This design was run with modified .lib files in place of the original ASAP7 PDK's. Gate delays, capacitances and power were changed (see the excerpt below), so these are not the results of the original ASAP7. The PDK's .lef, .gds and wire RC files are unchanged.

File: config.mk
export PLATFORM = asap7
export DESIGN_NAME = clk_lock_detect_flat
export DESIGN_NICKNAME = d
export VERILOG_FILES = /design/src/rtl/clk_lock_detect_pkg.sv /design/src/rtl/clk_lock_detect_if.sv /design/src/rtl/clk_lock_detect_edge_sync.sv /design/src/rtl/clk_lock_detect.sv /design/src/flat_wrapper.sv
export SDC_FILE = /design/constraint.sdc
export NUM_CORES = 1
export LEC_CHECK = 0
export ABC_AREA = 1
export BC_NLDM_LIB_FILES = /design/modified/asap7sc7p5t_AO_RVT_FF_nldm_211120.lib /design/modified/asap7sc7p5t_INVBUF_RVT_FF_nldm_220122.lib /design/modified/asap7sc7p5t_OA_RVT_FF_nldm_211120.lib /design/modified/asap7sc7p5t_SIMPLE_RVT_FF_nldm_211120.lib /design/modified/asap7sc7p5t_SEQ_RVT_FF_nldm_220123.lib
export BUFFER_PORTS_ARGS = -buffer_cell BUFx2_ASAP7_75t_R
export CAP_MARGIN = 30
export CORE_ASPECT_RATIO = 0.9
export CORE_MARGIN = 1.2
export CORE_UTILIZATION = 60
export CORNER = BC
export DETAILED_ROUTE_END_ITERATION = 16
export PLACE_DENSITY = 0.85
export RECOVER_POWER = 50
export SKIP_LAST_GASP = 1
export SLEW_MARGIN = 20
export SYNTH_ARGS = -nofsm -noshare
export SYNTH_HDL_FRONTEND = slang
export SYNTH_SLANG_ARGS = --single-unit
File: constraint.sdc
# times in ps, capacitances in fF
create_clock -name clk -period 490 [get_ports clk]
set_clock_uncertainty 20 [all_clocks]
set_input_delay 24.5 -clock clk [delete_from_list [all_inputs] [get_ports clk]]
set_output_delay 24.5 -clock clk [all_outputs]
set_load 2 [all_outputs]
File: src/rtl/clk_lock_detect_pkg.sv
// Shared types and helpers for the clk_lock_detect frequency-window lock detector.
package clk_lock_pkg;

  typedef enum logic {
    ACQUIRE = 1'b0,
    LOCKED  = 1'b1
  } lock_state_e;

  // Bits needed to hold any value in 0..max_val.
  function automatic int unsigned cnt_width(input int unsigned max_val);
    return (max_val < 2) ? 1 : $clog2(max_val + 1);
  endfunction

endpackage

File: src/rtl/clk_lock_detect_if.sv
// Monitored-clock input and lock-status outputs of clk_lock_detect.
// With CLK_LOCK_STICKY_LOSS_EN defined, also carries lost_sticky / clr_sticky.
interface clk_lock_detect_if #(
  parameter int unsigned CW = 10
);
  logic          mon_clk;
  logic          locked;
  logic [CW-1:0] edge_cnt_q;
  logic          win_done;
`ifdef CLK_LOCK_STICKY_LOSS_EN
  logic          lost_sticky;
  logic          clr_sticky;

  modport slave  (input  mon_clk, clr_sticky,
                  output locked, edge_cnt_q, win_done, lost_sticky);
  modport master (output mon_clk, clr_sticky,
                  input  locked, edge_cnt_q, win_done, lost_sticky);
`else
  modport slave  (input  mon_clk,
                  output locked, edge_cnt_q, win_done);
  modport master (output mon_clk,
                  input  locked, edge_cnt_q, win_done);
`endif
endinterface

File: src/rtl/clk_lock_detect_edge_sync.sv
// 2-FF synchronizer plus a third stage for rising-edge detection of an asynchronous input.
module edge_sync (
  input  logic clk,
  input  logic rst_n,
  input  logic async_i,
  output logic rise_o
);

  logic s1_q, s2_q, s3_q;

  always_ff @(posedge clk or negedge rst_n) begin
    if (!rst_n) begin
      s1_q <= 1'b0;
      s2_q <= 1'b0;
      s3_q <= 1'b0;
    end else begin
      s1_q <= async_i;
      s2_q <= s1_q;
      s3_q <= s2_q;
    end
  end

  assign rise_o = s2_q & ~s3_q;

endmodule

File: src/rtl/clk_lock_detect.sv
// Frequency-window lock detector: counts mon_clk rising edges per reference window.
// Optional sticky loss flag enabled by defining CLK_LOCK_STICKY_LOSS_EN.
module clk_lock_detect
  import clk_lock_pkg::*;
#(
  parameter int unsigned WINDOW_CYCLES = 1000,
  parameter int unsigned EXP_EDGES     = 250,
  parameter int unsigned TOL           = 2,
  parameter int unsigned LOCK_WINDOWS  = 4
) (
  input logic              clk,
  input logic              rst_n,
  clk_lock_detect_if.slave bus
);

  localparam int unsigned    CW          = cnt_width(WINDOW_CYCLES);
  localparam int unsigned    GW          = cnt_width(LOCK_WINDOWS);
  localparam logic [CW-1:0]  WIN_LAST    = CW'(WINDOW_CYCLES - 1);
  localparam logic [CW-1:0]  CNT_MAX     = '1;
  localparam int unsigned    LO_BOUND    = (TOL > EXP_EDGES) ? 0 : EXP_EDGES - TOL;
  localparam int unsigned    HI_BOUND    = EXP_EDGES + TOL;
  localparam logic [GW-1:0]  GOOD_TARGET = GW'(LOCK_WINDOWS);

  logic          rise;
  logic          closing;
  logic          good;
  logic [CW-1:0] total;

  logic [CW-1:0] win_cnt_q, win_cnt_d;
  logic [CW-1:0] edge_acc_q, edge_acc_d;
  logic [CW-1:0] edge_out_q;
  logic          win_done_q;
  lock_state_e   state_q, state_d;
  logic [GW-1:0] good_cnt_q, good_cnt_d;

  edge_sync u_edge_sync (
    .clk     (clk),
    .rst_n   (rst_n),
    .async_i (bus.mon_clk),
    .rise_o  (rise)
  );

  // A rise on the closing cycle is folded into this window's total.
  always_comb begin
    closing    = (win_cnt_q == WIN_LAST);
    total      = (rise && (edge_acc_q != CNT_MAX)) ? edge_acc_q + CW'(1) : edge_acc_q;
    good       = (32'(total) >= LO_BOUND) && (32'(total) <= HI_BOUND);
    win_cnt_d  = closing ? '0 : win_cnt_q + CW'(1);
    edge_acc_d = closing ? '0 : total;
  end

  always_comb begin
    state_d    = state_q;
    good_cnt_d = good_cnt_q;
    if (closing) begin
      case (state_q)
        ACQUIRE: begin
          if (!good) begin
            good_cnt_d = '0;
          end else if (good_cnt_q + GW'(1) == GOOD_TARGET) begin
            state_d    = LOCKED;
            good_cnt_d = '0;
          end else begin
            good_cnt_d = good_cnt_q + GW'(1);
          end
        end
        LOCKED: begin
          if (!good) begin
            state_d    = ACQUIRE;
            good_cnt_d = '0;
          end
        end
        default: begin
          state_d    = ACQUIRE;
          good_cnt_d = '0;
        end
      endcase
    end
  end

  always_ff @(posedge clk or negedge rst_n) begin
    if (!rst_n) begin
      win_cnt_q  <= '0;
      edge_acc_q <= '0;
      edge_out_q <= '0;
      win_done_q <= 1'b0;
      state_q    <= ACQUIRE;
      good_cnt_q <= '0;
    end else begin
      win_cnt_q  <= win_cnt_d;
      edge_acc_q <= edge_acc_d;
      win_done_q <= closing;
      state_q    <= state_d;
      good_cnt_q <= good_cnt_d;
      if (closing) begin
        edge_out_q <= total;
      end
    end
  end

  assign bus.locked     = (state_q == LOCKED);
  assign bus.edge_cnt_q = edge_out_q;
  assign bus.win_done   = win_done_q;

`ifdef CLK_LOCK_STICKY_LOSS_EN
  logic lost_sticky_q;
  logic loss_evt;

  assign loss_evt = closing && (state_q == LOCKED) && (state_d == ACQUIRE);

  always_ff @(posedge clk or negedge rst_n) begin
    if (!rst_n) begin
      lost_sticky_q <= 1'b0;
    end else if (loss_evt) begin
      lost_sticky_q <= 1'b1;
    end else if (bus.clr_sticky) begin
      lost_sticky_q <= 1'b0;
    end
  end

  assign bus.lost_sticky = lost_sticky_q;
`endif

endmodule

File: src/flat_wrapper.sv
// flat-port wrapper written by rule: the top's interface ports become plain ports
module clk_lock_detect_flat import clk_lock_pkg::*;
#(
  parameter int unsigned WINDOW_CYCLES = 1000,
  parameter int unsigned EXP_EDGES     = 250,
  parameter int unsigned TOL           = 2,
  parameter int unsigned LOCK_WINDOWS  = 4
)
  (clk, rst_n, bus_mon_clk, bus_locked, bus_edge_cnt_q, bus_win_done);
  clk_lock_detect_if #(.CW((cnt_width((1000))))) bus_i ();
  input logic clk;
  input logic rst_n;
  input wire logic [$bits(bus_i.mon_clk)-1:0] bus_mon_clk;
  output wire logic [$bits(bus_i.locked)-1:0] bus_locked;
  output wire logic [$bits(bus_i.edge_cnt_q)-1:0] bus_edge_cnt_q;
  output wire logic [$bits(bus_i.win_done)-1:0] bus_win_done;
  assign bus_i.mon_clk = bus_mon_clk;
  assign bus_locked = bus_i.locked;
  assign bus_edge_cnt_q = bus_i.edge_cnt_q;
  assign bus_win_done = bus_i.win_done;
  clk_lock_detect #(.WINDOW_CYCLES(WINDOW_CYCLES), .EXP_EDGES(EXP_EDGES), .TOL(TOL), .LOCK_WINDOWS(LOCK_WINDOWS)) u_core (.clk(clk), .rst_n(rst_n), .bus(bus_i));
endmodule
File: asap7_excerpts/config.mk
# Excerpt of asap7/config.mk
# The design's config.mk overrides what is set with ?=.
export DONT_USE_CELLS          = *x1p*_ASAP7* *xp*_ASAP7*
export DONT_USE_CELLS          += SDF* ICG*
export MIN_ROUTING_LAYER       ?= M2
export MIN_CLK_ROUTING_LAYER   ?= M4
export MAX_ROUTING_LAYER       ?= M7
File: asap7_excerpts/tech.lef
# Excerpt of asap7/lef/asap7_tech_1x_201209.lef
LAYER M1
  TYPE ROUTING ;
  DIRECTION VERTICAL ;
  PITCH 0.036 ;
  WIDTH 0.018 ;
END M1
LAYER M2
  TYPE ROUTING ;
  DIRECTION HORIZONTAL ;
  WIDTH 0.018 ;
  PITCH 0.045 0.036 ;
END M2
LAYER M3
  TYPE ROUTING ;
  DIRECTION VERTICAL ;
  PITCH 0.036 ;
  WIDTH 0.018 ;
END M3
LAYER M4
  TYPE ROUTING ;
  DIRECTION HORIZONTAL ;
  PITCH 0.048 ;
  WIDTH 0.024 ;
END M4
LAYER M5
  TYPE ROUTING ;
  DIRECTION VERTICAL ;
  PITCH 0.048 ;
  WIDTH 0.024 ;
END M5
LAYER M6
  TYPE ROUTING ;
  DIRECTION HORIZONTAL ;
  PITCH 0.064 ;
  WIDTH 0.032 ;
END M6
LAYER M7
  TYPE ROUTING ;
  DIRECTION VERTICAL ;
  PITCH 0.064 ;
  WIDTH 0.032 ;
  TYPE ROUTING ;
  DIRECTION VERTICAL ;
END M7
# Excerpt of asap7/lef/asap7sc7p5t_28_R_1x_220121a.lef
SITE asap7sc7p5t
  CLASS CORE ;
  SIZE 0.054 BY 0.270 ;
END asap7sc7p5t
File: asap7_excerpts/setRC.tcl
# Excerpt of asap7/setRC.tcl
# kohm/um and fF/um, for estimates until the routed wires are extracted.
set_layer_rc -layer M2 -resistance 4.62311E-02 -capacitance 1.84542E-01
set_layer_rc -layer M3 -resistance 3.63251E-02 -capacitance 1.53955E-01
set_layer_rc -layer M4 -resistance 2.03083E-02 -capacitance 1.89434E-01
set_layer_rc -layer M5 -resistance 1.93005E-02 -capacitance 1.71593E-01
set_layer_rc -layer M6 -resistance 1.18619E-02 -capacitance 1.76146E-01
set_layer_rc -layer M7 -resistance 1.25311E-02 -capacitance 1.47030E-01
set_wire_rc -signal -resistance 3.23151E-02 -capacitance 1.73323E-01
set_wire_rc -clock -resistance 5.13971E-02 -capacitance 1.44549E-01
File: asap7_excerpts/modified/cells.lib
/* modified .lib: these are not the original PDK's values */
/* An excerpt, not the whole library; the values are the modified ones that the flow read. Cells:
   for some kinds of gate, the type with the most total area after synthesis (run 1). It also covers
   part of the worst setup path after synthesis (run 1). Some of that path's arcs have their delay
   table, with only the index points near the path's slews and loads. Further tables are examples,
   with their first few index points only. All files have the units and conditions of the first.
   Other cells, attributes and tables are omitted. */
/* /design/modified/asap7sc7p5t_AO_RVT_FF_nldm_211120.lib (modified) */
library (asap7sc7p5t_AO_RVT_FF_nldm_211120) {
  delay_model : table_lookup;
  capacitive_load_unit (1,ff);
  leakage_power_unit : "1pW";
  time_unit : "1ps";
  voltage_unit : "1V";
  nom_voltage : 0.77;
  lu_table_template (delay_template_7x7_x1) {
    variable_1 : input_net_transition;
    variable_2 : total_output_net_capacitance;
  }
  cell (AO21x1_ASAP7_75t_R) {
    area : 0.08748;
    leakage_power () {
      value : 30.3456;
    }
    pin (Y) {
      direction : output;
      function : "(A1 * A2) + (B)";
      timing () {
        related_pin : "A1";
        timing_sense : positive_unate;
        timing_type : combinational;
        cell_fall (delay_template_7x7_x1) {
          index_1 ("10, 20");
          index_2 ("1.44, 2.88");
          values ( \
            "22.9533, 27.8019", \
            "26.6579, 31.5155" \
          );
        }
      }
    }
    pin (A1) {
      direction : input;
      capacitance : 0.489806;
      rise_capacitance : 0.489806;
      fall_capacitance : 0.483162;
    }
    pin (A2) {
      direction : input;
      capacitance : 0.500997;
      rise_capacitance : 0.500997;
      fall_capacitance : 0.500861;
    }
    pin (B) {
      direction : input;
      capacitance : 0.501226;
      rise_capacitance : 0.495186;
      fall_capacitance : 0.501226;
    }
  }
}
/* /design/modified/asap7sc7p5t_INVBUF_RVT_FF_nldm_220122.lib (modified) */
library (asap7sc7p5t_INVBUF_RVT_FF_nldm_211120) {
  lu_table_template (delay_template_7x7_x1) {
    variable_1 : input_net_transition;
    variable_2 : total_output_net_capacitance;
  }
  cell (BUFx2_ASAP7_75t_R) {
    area : 0.0729;
    leakage_power () {
      value : 47.8382;
    }
    pin (Y) {
      direction : output;
      function : "A";
      timing () {
        related_pin : "A";
        timing_sense : positive_unate;
        timing_type : combinational;
        cell_rise (delay_template_7x7_x1) {
          index_1 ("5, 10");
          index_2 ("1.44, 2.88");
          values ( \
            "8.59811, 10.1477", \
            "9.63125, 11.1769" \
          );
        }
      }
    }
    pin (A) {
      direction : input;
      capacitance : 0.444322;
      rise_capacitance : 0.444322;
      fall_capacitance : 0.444064;
    }
  }
  cell (INVx1_ASAP7_75t_R) {
    area : 0.04374;
    leakage_power () {
      value : 17.2866;
    }
    pin (Y) {
      direction : output;
      function : "!A";
    }
    pin (A) {
      direction : input;
      capacitance : 0.594833;
      rise_capacitance : 0.5948;
      fall_capacitance : 0.594833;
    }
  }
  cell (INVx2_ASAP7_75t_R) {
    area : 0.05832;
    pin (Y) {
      direction : output;
      function : "!A";
      timing () {
        related_pin : "A";
        timing_sense : negative_unate;
        timing_type : combinational;
        cell_rise (delay_template_7x7_x1) {
          index_1 ("5, 10, 20");
          index_2 ("1.44, 2.88, 5.76");
          values ( \
            "3.57055, 4.98964, 7.81363", \
            "4.58254, 6.22637, 9.00119", \
            "6.02903, 8.22192, 11.5624" \
          );
        }
      }
    }
    pin (A) {
      direction : input;
      capacitance : 1.14879;
      rise_capacitance : 1.14796;
      fall_capacitance : 1.14879;
    }
  }
}
/* /design/modified/asap7sc7p5t_OA_RVT_FF_nldm_211120.lib (modified) */
library (asap7sc7p5t_OA_RVT_FF_nldm_211120) {
  lu_table_template (delay_template_7x7_x1) {
    variable_1 : input_net_transition;
    variable_2 : total_output_net_capacitance;
  }
  power_lut_template (power_template_7x7_x1) {
    variable_1 : input_transition_time;
    variable_2 : total_output_net_capacitance;
  }
  cell (OAI21x1_ASAP7_75t_R) {
    area : 0.11664;
    leakage_power () {
      value : 41.2086;
    }
    pin (Y) {
      direction : output;
      function : "(!A1 * !A2) + (!B)";
      timing () {
        related_pin : "A2";
        timing_sense : negative_unate;
        timing_type : combinational;
        cell_rise (delay_template_7x7_x1) {
          index_1 ("5, 10, 20");
          index_2 ("1.44, 2.88, 5.76, 11.52");
          values ( \
            "8.36035, 11.6108, 18.0628, 30.9121", \
            "9.41732, 12.6822, 19.1435, 32.0116", \
            "11.2621, 14.7917, 21.2848, 34.1531" \
          );
        }
      }
      internal_power () {
        related_pin : "B";
        when : "(!A1 * A2)";
        rise_power (power_template_7x7_x1) {
          index_1 ("5, 10, 20");
          index_2 ("0.72, 1.44");
          values ( \
            "0.457298, 0.46614", \
            "0.446704, 0.45204", \
            "0.44683, 0.45088" \
          );
        }
      }
    }
    pin (A1) {
      direction : input;
      capacitance : 1.21443;
      rise_capacitance : 1.21443;
      fall_capacitance : 1.20042;
    }
    pin (A2) {
      direction : input;
      capacitance : 1.05734;
      rise_capacitance : 1.05606;
      fall_capacitance : 1.05734;
    }
    pin (B) {
      direction : input;
      capacitance : 1.35131;
      rise_capacitance : 1.3507;
      fall_capacitance : 1.35131;
    }
  }
}
/* /design/modified/asap7sc7p5t_SIMPLE_RVT_FF_nldm_211120.lib (modified) */
library (asap7sc7p5t_SIMPLE_RVT_FF_nldm_250407) {
  lu_table_template (delay_template_7x7) {
    variable_1 : input_net_transition;
    variable_2 : total_output_net_capacitance;
  }
  power_lut_template (power_template_7x7) {
    variable_1 : input_transition_time;
    variable_2 : total_output_net_capacitance;
  }
  cell (AND2x2_ASAP7_75t_R) {
    area : 0.08748;
    cell_leakage_power : 49.3503;
    leakage_power () {
      value : 49.3503;
    }
    pin (Y) {
      direction : output;
      function : "(A * B)";
    }
    pin (A) {
      direction : input;
      capacitance : 0.407179;
      rise_capacitance : 0.407179;
      fall_capacitance : 0.39905;
    }
    pin (B) {
      direction : input;
      capacitance : 0.415448;
      rise_capacitance : 0.41482;
      fall_capacitance : 0.415448;
    }
  }
  cell (AND2x4_ASAP7_75t_R) {
    area : 0.1458;
    pin (Y) {
      direction : output;
      function : "(A * B)";
      timing () {
        related_pin : "B";
        timing_sense : positive_unate;
        timing_type : combinational;
        cell_rise (delay_template_7x7) {
          index_1 ("10, 20, 40, 80");
          index_2 ("2.88, 5.76");
          values ( \
            "16.5917, 19.2583", \
            "19.3504, 22.0327", \
            "22.9361, 25.6558", \
            "27.6079, 30.3538" \
          );
        }
      }
    }
    pin (A) {
      direction : input;
      capacitance : 0.812369;
      rise_capacitance : 0.812369;
      fall_capacitance : 0.79609;
    }
    pin (B) {
      direction : input;
      capacitance : 0.782856;
      rise_capacitance : 0.781466;
      fall_capacitance : 0.782856;
    }
  }
  cell (NAND2x1_ASAP7_75t_R) {
    area : 0.08748;
    cell_leakage_power : 51.8462;
    leakage_power () {
      value : 51.8462;
    }
    pin (Y) {
      direction : output;
      function : "(!A) + (!B)";
    }
    pin (A) {
      direction : input;
      capacitance : 1.10056;
      rise_capacitance : 1.10056;
      fall_capacitance : 1.06622;
    }
    pin (B) {
      direction : input;
      capacitance : 1.10216;
      rise_capacitance : 1.10052;
      fall_capacitance : 1.10216;
    }
  }
  cell (NAND2x2_ASAP7_75t_R) {
    area : 0.1458;
    pin (Y) {
      direction : output;
      function : "(!A) + (!B)";
      timing () {
        related_pin : "A";
        timing_sense : negative_unate;
        timing_type : combinational;
        cell_rise (delay_template_7x7) {
          index_1 ("5, 10, 20");
          index_2 ("5.76, 11.52");
          values ( \
            "15.6817, 24.5371", \
            "17.6179, 26.5004", \
            "21.5819, 30.4922" \
          );
        }
      }
    }
    pin (A) {
      direction : input;
      capacitance : 2.14107;
      rise_capacitance : 2.14107;
      fall_capacitance : 2.07691;
    }
    pin (B) {
      direction : input;
      capacitance : 2.2662;
      rise_capacitance : 2.26231;
      fall_capacitance : 2.2662;
    }
  }
  cell (NOR2x1_ASAP7_75t_R) {
    area : 0.08748;
    cell_leakage_power : 20.6428;
    leakage_power () {
      value : 20.6428;
    }
    pin (Y) {
      direction : output;
      function : "(!A * !B)";
      internal_power () {
        related_pin : "B";
        rise_power (power_template_7x7) {
          index_1 ("5, 10");
          index_2 ("0.72, 1.44, 2.88");
          values ( \
            "0.559466, 0.572395, 0.582794", \
            "0.545091, 0.555813, 0.569943" \
          );
        }
      }
    }
    pin (A) {
      direction : input;
      capacitance : 0.806186;
      rise_capacitance : 0.779035;
      fall_capacitance : 0.806186;
    }
    pin (B) {
      direction : input;
      capacitance : 0.817101;
      rise_capacitance : 0.817101;
      fall_capacitance : 0.81565;
    }
  }
  cell (NOR2x2_ASAP7_75t_R) {
    area : 0.1458;
    pin (Y) {
      direction : output;
      function : "(!A * !B)";
      timing () {
        related_pin : "A";
        timing_sense : negative_unate;
        timing_type : combinational;
        cell_fall (delay_template_7x7) {
          index_1 ("10, 20, 40");
          index_2 ("2.88, 5.76");
          values ( \
            "10.3671, 13.8846", \
            "13.1502, 17.0568", \
            "16.9766, 22.0455" \
          );
        }
      }
    }
    pin (A) {
      direction : input;
      capacitance : 1.56015;
      rise_capacitance : 1.5087;
      fall_capacitance : 1.56015;
    }
    pin (B) {
      direction : input;
      capacitance : 1.64767;
      rise_capacitance : 1.64767;
      fall_capacitance : 1.64455;
    }
  }
  cell (OR4x1_ASAP7_75t_R) {
    area : 0.10206;
    cell_leakage_power : 25.9502;
    leakage_power () {
      value : 25.9502;
    }
    pin (Y) {
      direction : output;
      function : "(A) + (B) + (C) + (D)";
      timing () {
        related_pin : "A";
        timing_sense : positive_unate;
        timing_type : combinational;
        cell_rise (delay_template_7x7) {
          index_1 ("5, 10, 20");
          index_2 ("0.72, 1.44");
          values ( \
            "12.6871, 15.3066", \
            "14.4998, 17.1225", \
            "16.9987, 19.6736" \
          );
        }
      }
    }
    pin (A) {
      direction : input;
      capacitance : 0.446712;
      rise_capacitance : 0.446712;
      fall_capacitance : 0.445658;
    }
    pin (B) {
      direction : input;
      capacitance : 0.417279;
      rise_capacitance : 0.409458;
      fall_capacitance : 0.417279;
    }
    pin (C) {
      direction : input;
      capacitance : 0.416387;
      rise_capacitance : 0.407773;
      fall_capacitance : 0.416387;
    }
    pin (D) {
      direction : input;
      capacitance : 0.428701;
      rise_capacitance : 0.419336;
      fall_capacitance : 0.428701;
    }
  }
  cell (TIEHIx1_ASAP7_75t_R) {
    area : 0.04374;
    cell_leakage_power : 0.614041;
    leakage_power () {
      value : 0.614041;
    }
    pin (H) {
      direction : output;
      function : "1";
    }
  }
  cell (XOR2x2_ASAP7_75t_R) {
    area : 0.16038;
    cell_leakage_power : 53.6248;
    leakage_power () {
      value : 53.6248;
    }
    pin (Y) {
      direction : output;
      function : "(A * !B) + (!A * B)";
      timing () {
        related_pin : "A";
        timing_sense : non_unate;
        timing_type : combinational;
        cell_rise (delay_template_7x7) {
          index_1 ("5, 10");
          index_2 ("1.44, 2.88");
          values ( \
            "29.1039, 32.3611", \
            "30.9526, 34.2151" \
          );
        }
      }
    }
    pin (A) {
      direction : input;
      capacitance : 1.01574;
      rise_capacitance : 0.937093;
      fall_capacitance : 1.01574;
    }
    pin (B) {
      direction : input;
      capacitance : 1.10337;
      rise_capacitance : 1.10337;
      fall_capacitance : 1.0967;
    }
  }
}
/* /design/modified/asap7sc7p5t_SEQ_RVT_FF_nldm_220123.lib (modified) */
library (asap7sc7p5t_SEQ_RVT_FF_nldm_220123) {
  lu_table_template (delay_template_7x7) {
    variable_1 : input_net_transition;
    variable_2 : total_output_net_capacitance;
  }
  power_lut_template (passive_power_template_7x1) {
    variable_1 : input_transition_time;
  }
  cell (DFFASRHQNx1_ASAP7_75t_R) {
    area : 0.37908;
    leakage_power () {
      value : 141.097;
    }
    pin (QN) {
      direction : output;
      function : "IQN";
      timing () {
        related_pin : "CLK";
        timing_sense : non_unate;
        timing_type : rising_edge;
        cell_rise (delay_template_7x7) {
          index_1 ("5, 10");
          index_2 ("1.44, 2.88, 5.76");
          values ( \
            "42.9043, 49.0837, 59.3424", \
            "44.5211, 50.7034, 60.96" \
          );
        }
      }
    }
    pin (CLK) {
      direction : input;
      capacitance : 0.347175;
      rise_capacitance : 0.347175;
      fall_capacitance : 0.347041;
      internal_power () {
        when : "(!D * !RESETN * !SETN * !QN)";
        rise_power (passive_power_template_7x1) {
          index_1 ("5, 10");
          values ( \
            "0.317775, 0.313177" \
          );
        }
      }
    }
    pin (D) {
      direction : input;
      capacitance : 0.430166;
      rise_capacitance : 0.430166;
      fall_capacitance : 0.428153;
    }
    pin (RESETN) {
      direction : input;
      capacitance : 0.554007;
      rise_capacitance : 0.554007;
      fall_capacitance : 0.552209;
    }
    pin (SETN) {
      direction : input;
      capacitance : 0.803477;
      rise_capacitance : 0.801856;
      fall_capacitance : 0.803477;
    }
    ff (IQN,IQNN) {
      clear : "!SETN";
      clocked_on : "CLK";
      next_state : "!D";
      preset : "!RESETN";
    }
  }
}
(results with the modified .lib)
Use of the excerpt's cells after synthesis (run 1)
{"cell": "DFFASRHQNx1", "n": 38, "total_area_um2": 14.405}
{"cell": "NOR2x1", "n": 29, "total_area_um2": 2.537}
{"cell": "OAI21x1", "n": 19, "total_area_um2": 2.216}
{"cell": "INVx1", "n": 42, "total_area_um2": 1.837}
{"cell": "AO21x1", "n": 14, "total_area_um2": 1.225}
{"cell": "XOR2x2", "n": 5, "total_area_um2": 0.802}
{"cell": "NOR2x2", "n": 5, "total_area_um2": 0.729}
{"cell": "AND2x2", "n": 8, "total_area_um2": 0.700}
{"cell": "NAND2x1", "n": 8, "total_area_um2": 0.700}
{"cell": "NAND2x2", "n": 4, "total_area_um2": 0.583}
{"cell": "INVx2", "n": 6, "total_area_um2": 0.350}
{"cell": "BUFx2", "n": 4, "total_area_um2": 0.292}
{"cell": "OR4x1", "n": 2, "total_area_um2": 0.204}
{"cell": "AND2x4", "n": 1, "total_area_um2": 0.146}
{"cell": "TIEHIx1", "n": 1, "total_area_um2": 0.044}
{"cell": "other types (10)", "n": 27, "total_area_um2": 3.660}
{"cell": "all cells", "n": 213, "total_area_um2": 30.428}

Slew, load and delay along the worst setup path after synthesis (run 1)
OpenSTA, ideal clock, no wires.
{"block": "synth_launch", "path_kind": "reg2reg", "launch_clock_arrival_ps": 0.0}
{"cell": "DFFASRHQNx1", "pins": "CLK -> QN", "edges": "rise -> rise", "input_transition_ps": 0.0, "fanout": 4, "load_cap_fF": 4.81, "arc_delay_ps": 54.3, "out_arrival_ps": 54.3}
{"cell": "NOR2x2", "pins": "B -> Y", "edges": "rise -> fall", "input_transition_ps": 40.7, "fanout": 3, "load_cap_fF": 3.87, "arc_delay_ps": 16.8, "out_arrival_ps": 71.1}
{"cell": "NAND2x2", "pins": "A -> Y", "edges": "fall -> rise", "input_transition_ps": 19.5, "fanout": 5, "load_cap_fF": 6.60, "arc_delay_ps": 22.7, "out_arrival_ps": 93.8}
{"cell": "NOR2x2", "pins": "A -> Y", "edges": "rise -> fall", "input_transition_ps": 30.6, "fanout": 4, "load_cap_fF": 2.98, "arc_delay_ps": 15.3, "out_arrival_ps": 109.1}
{"cell": "AO21x1", "pins": "A1 -> Y", "edges": "fall -> fall", "input_transition_ps": 17.0, "fanout": 2, "load_cap_fF": 1.87, "arc_delay_ps": 27.0, "out_arrival_ps": 136.2}
{"cell": "NOR2x1", "pins": "B -> Y", "edges": "fall -> rise", "input_transition_ps": 16.4, "fanout": 1, "load_cap_fF": 0.82, "arc_delay_ps": 8.9, "out_arrival_ps": 145.1}
{"cell": "NOR2x1", "pins": "B -> Y", "edges": "rise -> fall", "input_transition_ps": 13.0, "fanout": 3, "load_cap_fF": 1.96, "arc_delay_ps": 11.2, "out_arrival_ps": 156.3}
{"cell": "OAI21x1", "pins": "A2 -> Y", "edges": "fall -> rise", "input_transition_ps": 14.2, "fanout": 3, "load_cap_fF": 3.16, "arc_delay_ps": 14.2, "out_arrival_ps": 170.5}
{"cell": "AND2x4", "pins": "B -> Y", "edges": "rise -> rise", "input_transition_ps": 22.2, "fanout": 3, "load_cap_fF": 3.17, "arc_delay_ps": 20.0, "out_arrival_ps": 190.5}
{"cell": "OAI21x1", "pins": "A2 -> Y", "edges": "rise -> fall", "input_transition_ps": 9.7, "fanout": 1, "load_cap_fF": 1.15, "arc_delay_ps": 7.0, "out_arrival_ps": 197.5}
{"cell": "INVx2", "pins": "A -> Y", "edges": "fall -> rise", "input_transition_ps": 11.6, "fanout": 1, "load_cap_fF": 0.43, "arc_delay_ps": 3.6, "out_arrival_ps": 201.1}
{"block": "synth_path_end", "arrival_time_ps": 201.1, "t_required_ps": 454.7, "path_slack_ps": 253.7}

(results with the modified .lib)
==> results.cfg, run 1 <==
[timing]
max_slew.worst_pin.slew_ps = 135
fin_crit_sh_pct = 60.3
fin_tns_setup_ps = 0
fin_crit_ps = 295
max_freq_ghz = 3.39
finalSetupViolCount = 0
maxSlewViolCount = 0
rsz0062_at_grt = no
setup_ws_ps = 195
slew_headroom_pct = 57.9
finalHoldViolCount = 0

[route]
wl_per_cell_um = 1.29
dr.pass1.iters = 2
routed-wl-m3_um = 203
m2_length_um = 163
vias = 1786
drc_errors = 0
drt_iter0_markers = 37
m4_length_um = 36
postRouteAntennaNets = 0
drt_wl_total_um = 416
via_per_inst = 5.53

[job]
drv_cap = 0

[placement]
post-dp-hpwl_um = 320
gp_congestion = 0.529
dp_slack_ps = 195
placed_cell_area_um2 = 34.1
port_buffers = 14

[clocking]
clk_latency_ps = 23
htree_num_levels = 2
ctsHoldBuffers = 7
cts_setup_buffers = 0
cts_buffers = 5
clockRootBuffer = BUFx2
cts_resized = 0
cts_tree = done
clock-sinks = 38
clockBufferDepth = 2
clkTransAtPathRegs_ps = 13

[power]
clkPwrFrac_pct = 29.7
sw_frac_of_total_pct = 33.5
peakVddDrop_mv = 1.42
p_leak_nw = 8.95
seqPwrFrac_pct = 43.9
switchingPower_uw = 70.8
intPower_uw = 141
power_uw = 211
power_density_nw_per_um2 = 5950
p_comb_share_pct = 26.5

[run_status]
status = finished clean

[synthesis]
synth_area_per_cell_um2 = 0.143
netlist_top_cells_count = INVx1, DFFASRHQNx1, NOR2x1
synth_top_flop_cell = DFFASRHQNx1
synth_most_common_cell = INVx1
ys_types = 25
synth_seq_cells = 38
synth_area_leader_cell = DFFASRHQNx1
syn-instance-count = 213
synthArstFlopShare_pct = 100
seq_area_frac_synth_pct = 47.3
synth_area_um2 = 30.4
synth_area_leaders = DFFASRHQNx1, NOR2x1, OAI21x1
yosysTopAreaCellShare_pct = 47.3
yosysWarnings = 1

[die]
die_x_um = 9.91
core_area_um2 = 48.3
start_util_pct = 63.0
dieArea_um2 = 90.7
dieHeight_um = 9.16
std_cell_rows = 24
io_pins = 15

[critical_path]
reg2reg_depth = 6
crit_fanout = 23
r2r-end = u_core.good_cnt_q[1]
reg2reg_slack_ps = 195
start_kind = register
crit_path_end_kind = register
worstPathRequired_ps = 478
worstPathArrival_ps = 283
r2r_start = u_core.win_cnt_q[0]
worstSetupPathType = register to register

[cells_and_area]
drive_gt1_share_pct = 24.7
diodes = 0
area_growth_pct = 16.7
num-fill-cells = 230
post-route-cell-area_um2 = 35.5
final_nets = 277

[grt]
track_usage_pct = 6.02
overflow = 0
grt_max_degree = 39
grt_pass1_vias = 1675
grt_pass1_wl_um = 727
grt.busiest_layer = M2
use_m4_pct = 1.87
m2_usage_pct = 14.3
m3_usage_pct = 11.3

[hold_path]
hold_end = u_core.u_edge_sync.s1_q
hold_depth = 5
min_from = bus_mon_clk
hold_path_class = primary input to register
[placed cells by master (no fill, tap or decap), drive strengths merged]
cell and count:
OA21 4, NAND3 2, XNOR2 2, OA211 1, AND3 5, INV 48, NOR3 7, AND2 9
OR4 2, NAND2 12, XOR2 5, AO21 14, BUF 30, DFFASRHQN 38, NOR2 34, OAI21 19
AOI21 4, AND5 1, TIEHI 38
[cells by family after synthesis]
logic type	share of synthesized area, %
xor+xnor	3.69
other cells	0.144
flops	47.3
simple gates	25.8
buf+inv	8.43
compound gates	14.6
[flip-flops by register name (all words and copies together) (netlist names)]
register,flops
u_core.u_edge_sync.s3_q,1
u_core.good_cnt_q,3
u_core.win_cnt_q,10
u_core.bus.edge_cnt_q,10
u_core.edge_acc_q,10
u_core.bus.locked,1
u_core.u_edge_sync.s1_q,1
u_core.bus.win_done,1
u_core.u_edge_sync.s2_q,1
[metrics by stage]
stage	std cells	utilization, %	hold slack (ps)
6_report	323	73.6	6.10
5_1_grt	323	73.6	4.15
4_1_cts	322	73.4	4.72
3_5_place_dp	307	70.6	1.20
3_3_place_gp	307	70.6	1.13
2_1_floorplan	250	-	-13.4
[worst max-delay path, cell delays in order, from the launching register on]
cell and delay (ps):
DFFASRHQNx1 53, NOR2x1 17, AND3x1 19, NAND2x1 64, INVx1 57, AO21x1 39, OAI21x1 8
[per-layer routing]
layer | vias up | share of wire [%]
M7 | - | 0
M1 | 730 | -
M2 | 964 | 39
M5 | 0 | 2.9
M6 | 0 | 0
M3 | 78 | 49
M4 | 14 | 8.7
[how the worst max path moves through the flow]
| stage | start | end | cells past startpoint |
|---|---|---|---|
| 3_5_place_dp | u_core.win_cnt_q[0] | u_core.good_cnt_q[1] | 6 |
| 4_1_cts | u_core.win_cnt_q[0] | u_core.good_cnt_q[1] | 6 |
| 3_3_place_gp | u_core.win_cnt_q[0] | u_core.good_cnt_q[1] | 6 |
| 2_1_floorplan | u_core.edge_acc_q[0] | u_core.good_cnt_q[2] | 10 |
| 6_report | u_core.win_cnt_q[0] | u_core.good_cnt_q[1] | 6 |
| 5_1_grt | u_core.win_cnt_q[0] | u_core.good_cnt_q[1] | 6 |
[cell type report]
| cell class | instances | area, um2 | area share (%) |
|---|---|---|---|
| clock buffer | 8 | 0.846 | 2.38 |
| inverter | 48 | 2.19 | 6.16 |
| multi-input combinational | 121 | 13.4 | 37.8 |
| sequential | 38 | 14.4 | 40.6 |
| tap | 48 | 1.40 | 3.94 |
| tie | 38 | 1.66 | 4.68 |
| timing repair buffer | 22 | 1.60 | 4.52 |
[power by group through the flow]
stage	sequential (mW)	combinational, mW	clock, mW
detailed placement	0.0945	0.0548	0
floorplan	0.0935	0.0494	0
CTS	0.0928	0.0560	0.0638
global placement	0.0944	0.0542	0
finish	0.0928	0.0559	0.0627
global route	0.0934	0.0591	0.0668
Power figures use the tool's default switching activity.
==> inputs of run 2 (changes only) <==
ABC_AREA = 0   (was 1)
CORE_UTILIZATION = 59   (was 60)
PLACE_DENSITY = 0.84   (was 0.85)
clock period = 280 ps   (was 490 ps; I/O delays follow)
(results with the modified .lib)
==> run 2 against run 1 <==
Clock-buffer cell count is 2 lower. Synthesized area shrank 11%. Cell count is 8.4% lower. Global-route usage increased by 0.42 points. Routed wire length down 0.72%. Clock power rose by 28%. Register-to-register slack worse by 180 ps. Sequential power grew 54%. Via count is 1.9% lower. Flip-flop and latch count unchanged. Combinational power is 32% higher. Total power up 41%. Critical path type unchanged. Highest routed layer unchanged.
==> results.cfg, run 2 <==
[run_status]
status = finished clean

[power]
p_comb_share_pct = 24.9
sw_frac_of_total_pct = 29.5
power_uw = 298
intPower_uw = 210
p_leak_nw = 8.59
seqPwrFrac_pct = 48.1
power_density_nw_per_um2 = 9170
clkPwrFrac_pct = 27.0
switchingPower_uw = 87.9
peakVddDrop_mv = 3.04

[placement]
gp_congestion = 0.524
post-dp-hpwl_um = 301
port_buffers = 14
dp_cells = 278

[synthesis]
synth_area_leader_cell = DFFASRHQNx1
synthSimpleGateAreaFrac_pct = 23.1
synth_area_per_cell_um2 = 0.150
synth_area_leaders = DFFASRHQNx1, AND2x2, INVx1
yosysTopAreaCellShare_pct = 53.2
synth_compound_area_share_pct = 11.6
synthAdderAreaFrac_pct = 0
synth_seq_cells = 38
yosysWarnings = 1
synth_most_common_cell = DFFASRHQNx1
synth_top_flop_cell = DFFASRHQNx1
netlist_top_cells_count = DFFASRHQNx1, INVx1, AND2x2
synth_area_um2 = 27.1
ys_types = 24
syn-instance-count = 181
seq_area_frac_synth_pct = 53.2
synth_comb_area_leader = simple AND/OR/NAND/NOR gates
synthArstFlopShare_pct = 100
synth_xor_area_share_pct = 5.92

[cells_and_area]
drive_gt1_share_pct = 36.4
diodes = 0
final_nets = 252
fin_cells = 296
area_growth_pct = 19.8
layout_common_cells = DFFASRHQNx1, TIEHIx1, BUFx2

[critical_path]
crit_path_end_kind = register
worstSetupPathType = register to register
r2r_start = u_core.edge_acc_q[3]
worstPathArrival_ps = 266
crit_fanout = 4
worstSetupStartpoint = u_core.edge_acc_q[3]
start_kind = register
worstPathRequired_ps = 278
reg2reg_slack_ps = 13

[timing]
rsz0062_at_grt = no
fin_tns_setup_ps = 0
finalHoldViolCount = 0
fin_crit_ps = 267
finalSetupViolCount = 0
max_slew.worst_pin.slew_ps = 63.2
max_freq_ghz = 3.74
fin_crit_sh_pct = 95.5
maxSlewViolCount = 0
slew_headroom_pct = 80.2

[clocking]
clockBufferDepth = 2
cts_resized = 0
cts_buffers = 5
clk_latency_ps = 23
clkTransAtPathRegs_ps = 13
clock-sinks = 38
clockRootBuffer = BUFx2
cts_tree = done
htree_num_levels = 2

[route]
postRouteAntennaNets = 0
wl_per_cell_um = 1.40
drt_wl_total_um = 413
drc_errors = 0
vias = 1752
via_per_inst = 5.92
drt_iter0_markers = 27
dr.pass1.iters = 4

[grt]
track_usage_pct = 6.43
overflow = 0
grt_pass1_wl_um = 690
grt_max_degree = 39
grt_pass1_vias = 1621

[hold_path]
min_from = bus_mon_clk
hold_path_class = primary input to register

[job]
drv_cap = 0

[die]
dieHeight_um = 8.83
core_area_um2 = 43.9
io_pins = 15
std_cell_rows = 23
start_util_pct = 61.7
dieArea_um2 = 84.2
die_x_um = 9.54
## run 2: final cells by class
| type | count | area (um2) |
|---|---|---|
| Clock buffer | 6 | 0.437 |
| Clock inverter | 2 | 0.131 |
| Fill cell | 236 | 11.5 |
| Inverter | 27 | 1.18 |
| Multi-Input combinational cell | 109 | 11.0 |
| Sequential cell | 38 | 14.4 |
| Tap cell | 46 | 1.34 |
| Tie cell | 38 | 1.66 |
| Timing Repair Buffer | 30 | 2.27 |
## run 2: kinds of logic (layout without fill, tap and decap cells)
kind of cell,Yosys count,in the layout
other cells,1,38
simple gates,69,69
xor+xnor,10,10
compound gates,30,30
buf+inv,33,65
flops,38,38
## run 2: stage by stage
| stage | hold WS [ps] | area (um2) | setup WS [ps] | utilization, % |
|---|---|---|---|---|
| 3_3_place_gp | -9.31 | 31.2 | 17.5 | 70.9 |
| 6_report | 2.54 | 32.5 | 12.5 | 73.9 |
| 4_1_cts | 0.328 | 32.4 | 13.6 | 73.7 |
| 5_1_grt | 1.55 | 32.5 | 5.42 | 73.9 |
| 2_1_floorplan | -23.9 | 28.7 | 11.8 | - |
| 3_5_place_dp | -9.32 | 31.2 | 15.7 | 70.9 |
## run 2: path summary, 6_finish.rpt
kind	to	cells after the start
setup / recovery	u_core.bus.edge_cnt_q[8]	6
hold / removal	u_core.u_edge_sync.s1_q	6
setup reg to reg	u_core.bus.edge_cnt_q[8]	6
hold reg to reg	u_core.u_edge_sync.s2_q	1
max in group asynchronous	u_core.edge_acc_q[2]	6
min in group asynchronous	u_core.bus.edge_cnt_q[6]	6
## run 2: power groups by stage
stage	combinational, mW	sequential (mW)	clock (mW)
5_1_grt	0.0774	0.144	0.0870
2_1_floorplan	0.0487	0.150	0
6_report	0.0740	0.143	0.0802
3_3_place_gp	0.0699	0.146	0
3_5_place_dp	0.0705	0.146	0
4_1_cts	0.0732	0.143	0.0813
## run 2: timing repair
item	4_1_cts	5_1_grt
hold endpoints to repair	39	2
hold buffers	9	1
setup buffers	0	0
## run 2: worst max-delay path: stages (launching register included)
cell	delay, ps
DFFASRHQNx1	46
OR4x1	40
OR5x1	50
OR3x2	40
OR3x1	30
AND2x2	17
AO21x2	20
## run 2: metal layers
metal | wire length (um) | track usage (%) | up-vias
M1 | - | - | 687
M3 | 212 | 13.4 | 74
M2 | 153 | 13.7 | 980
M5 | 6 | 1.47 | 0
M7 | 0 | 0 | -
M4 | 41 | 2.76 | 11
M6 | 0 | 0 | 0
==> inputs of run 3 (changes only) <==
CORE_UTILIZATION = 60   (was 59)
CTS_BUF_LIST = BUFx4_ASAP7_75t_R   (was unset)
PLACE_DENSITY = 0.85   (was 0.84)
(results with the modified .lib)
==> run 3 against run 2 <==
Final area is 0.81% higher. Global-route usage grew 0.26 points. Worst setup slack worse by 0.86 ps. Total power rose by 7.3%. Combinational power rose by 0.8%. Via count rose by 1.3%. Clock power rose by 26%. Critical path depth unchanged. Fmax is 0.32% lower. Critical endpoint unchanged. Register-to-register slack hardly changed.
==> results.cfg, run 3 (synthesized netlist as in run 2, its figures left out) <==
[route]
drt_wl_total_um = 421
postRouteAntennaNets = 0
vias = 1774
via_per_inst = 5.97
dr.pass1.iters = 2
drc_errors = 0
wl_per_cell_um = 1.42
drt_iter0_markers = 9

[timing]
fin_crit_sh_pct = 95.8
max_freq_ghz = 3.73
whs_ps = 5.61
fin_crit_ps = 268
fin_tns_setup_ps = 0
finalSetupViolCount = 0
max_slew.worst_pin.slew_ps = 62.8
maxSlewViolCount = 0
rsz0062_at_grt = no
setup_ws_ps = 11.7
slew_headroom_pct = 80.4
finalHoldViolCount = 0

[placement]
placed_cell_area_um2 = 31.2
gp_congestion = 0.523
port_buffers = 14
dp_cells = 278
post-dp-hpwl_um = 306
dp_slack_ps = 14.7

[power]
p_leak_nw = 8.73
power_density_nw_per_um2 = 9750
peakVddDrop_mv = 2.68

[grt]
grt_pass1_vias = 1660
grt_max_degree = 39
grt_pass1_wl_um = 721
track_usage_pct = 6.69
overflow = 0

[die]
std_cell_rows = 23
core_area_um2 = 43.6
dieArea_um2 = 83.2
dieHeight_um = 8.77
start_util_pct = 62.1
io_pins = 15
die_x_um = 9.48

[critical_path]
r2r-end = u_core.bus.edge_cnt_q[8]
worstSetupPathType = register to register
r2r_start = u_core.edge_acc_q[3]
reg2reg_slack_ps = 12
start_kind = register
worstPathRequired_ps = 281
worstPathArrival_ps = 269
reg2reg_depth = 6
crit_path_end_kind = register
crit_fanout = 4

[clocking]
clock-sinks = 38
clk_latency_ps = 26
clockRootBuffer = BUFx4
htree_num_levels = 2
clkTransAtPathRegs_ps = 10
cts_buffers = 5
clockBufferDepth = 2
cts_resized = 0
cts_tree = done

[cells_and_area]
area_growth_pct = 20.8
fin_cells = 297
layout_common_cells = DFFASRHQNx1, TIEHIx1, INVx1
diodes = 0
final_nets = 253
drive_gt1_share_pct = 36.7
num-fill-cells = 251
post-route-cell-area_um2 = 32.7

[run_status]
status = finished clean

[hold_path]
hold_path_class = primary input to async pin

[job]
drv_cap = 0
-- run 3: worst max-delay path: stages, from the launching register on --
cell and delay (ps):
DFFASRHQNx1 45, OR4x1 41, OR5x1 51, OR3x2 40, OR3x1 30, AND2x2 17
AO21x2 20
-- run 3: where the power goes --
group	internal (mW)	switching, mW	total (mW)
combinational	0.0447	0.0298	0.0746
clock	0.0488	0.0519	0.101
sequential	0.137	0.00659	0.144
total	0.231	0.0883	0.319
-- run 3: cell type report --
cell class	count	area, um2	area share [%]
timing repair buffer	31	2.35	7.17
multi-input combinational	109	11.0	33.7
clock inverter	2	0.146	0.446
inverter	27	1.18	3.61
tie	38	1.66	5.08
sequential	38	14.4	44.0
clock buffer	6	0.612	1.87
tap	46	1.34	4.10
-- run 3: worst max path at each step --
stage          slack (ps)                 start  cells past startpoint                  endpoint
2_1_floorplan          12  u_core.edge_acc_q[0]                      6  u_core.bus.edge_cnt_q[8]
3_3_place_gp           17  u_core.edge_acc_q[3]                      6  u_core.bus.edge_cnt_q[8]
3_5_place_dp           15  u_core.edge_acc_q[3]                      6  u_core.bus.edge_cnt_q[8]
4_1_cts                13  u_core.edge_acc_q[3]                      6  u_core.bus.edge_cnt_q[8]
5_1_grt                 6  u_core.edge_acc_q[3]                      6  u_core.bus.edge_cnt_q[8]
6_report               12  u_core.edge_acc_q[3]                      6  u_core.bus.edge_cnt_q[8]
-- run 3: repair_timing --
item,in CTS,in global routing
hold endpoints to repair,39,0
hold buffers,11,0
setup buffers,0,0
-- run 3: routing by layer --
metal	global-route usage (%)	routed length [um]	part of all wire (%)
M7	0	0	0
M6	0	0	0
M5	1.93	9	2.1
M4	2.14	34	8.1
M3	14.2	219	52
M2	14.3	157	37
-- run 3: stage by stage --
step / utilization (%) / power [mW]
6_report: 75.1 / 0.319
5_1_grt: 75.1 / 0.331
4_1_cts: 75.1 / 0.320
3_5_place_dp: 71.5 / 0.217
3_3_place_gp: 71.5 / 0.216
2_1_floorplan: - / 0.199
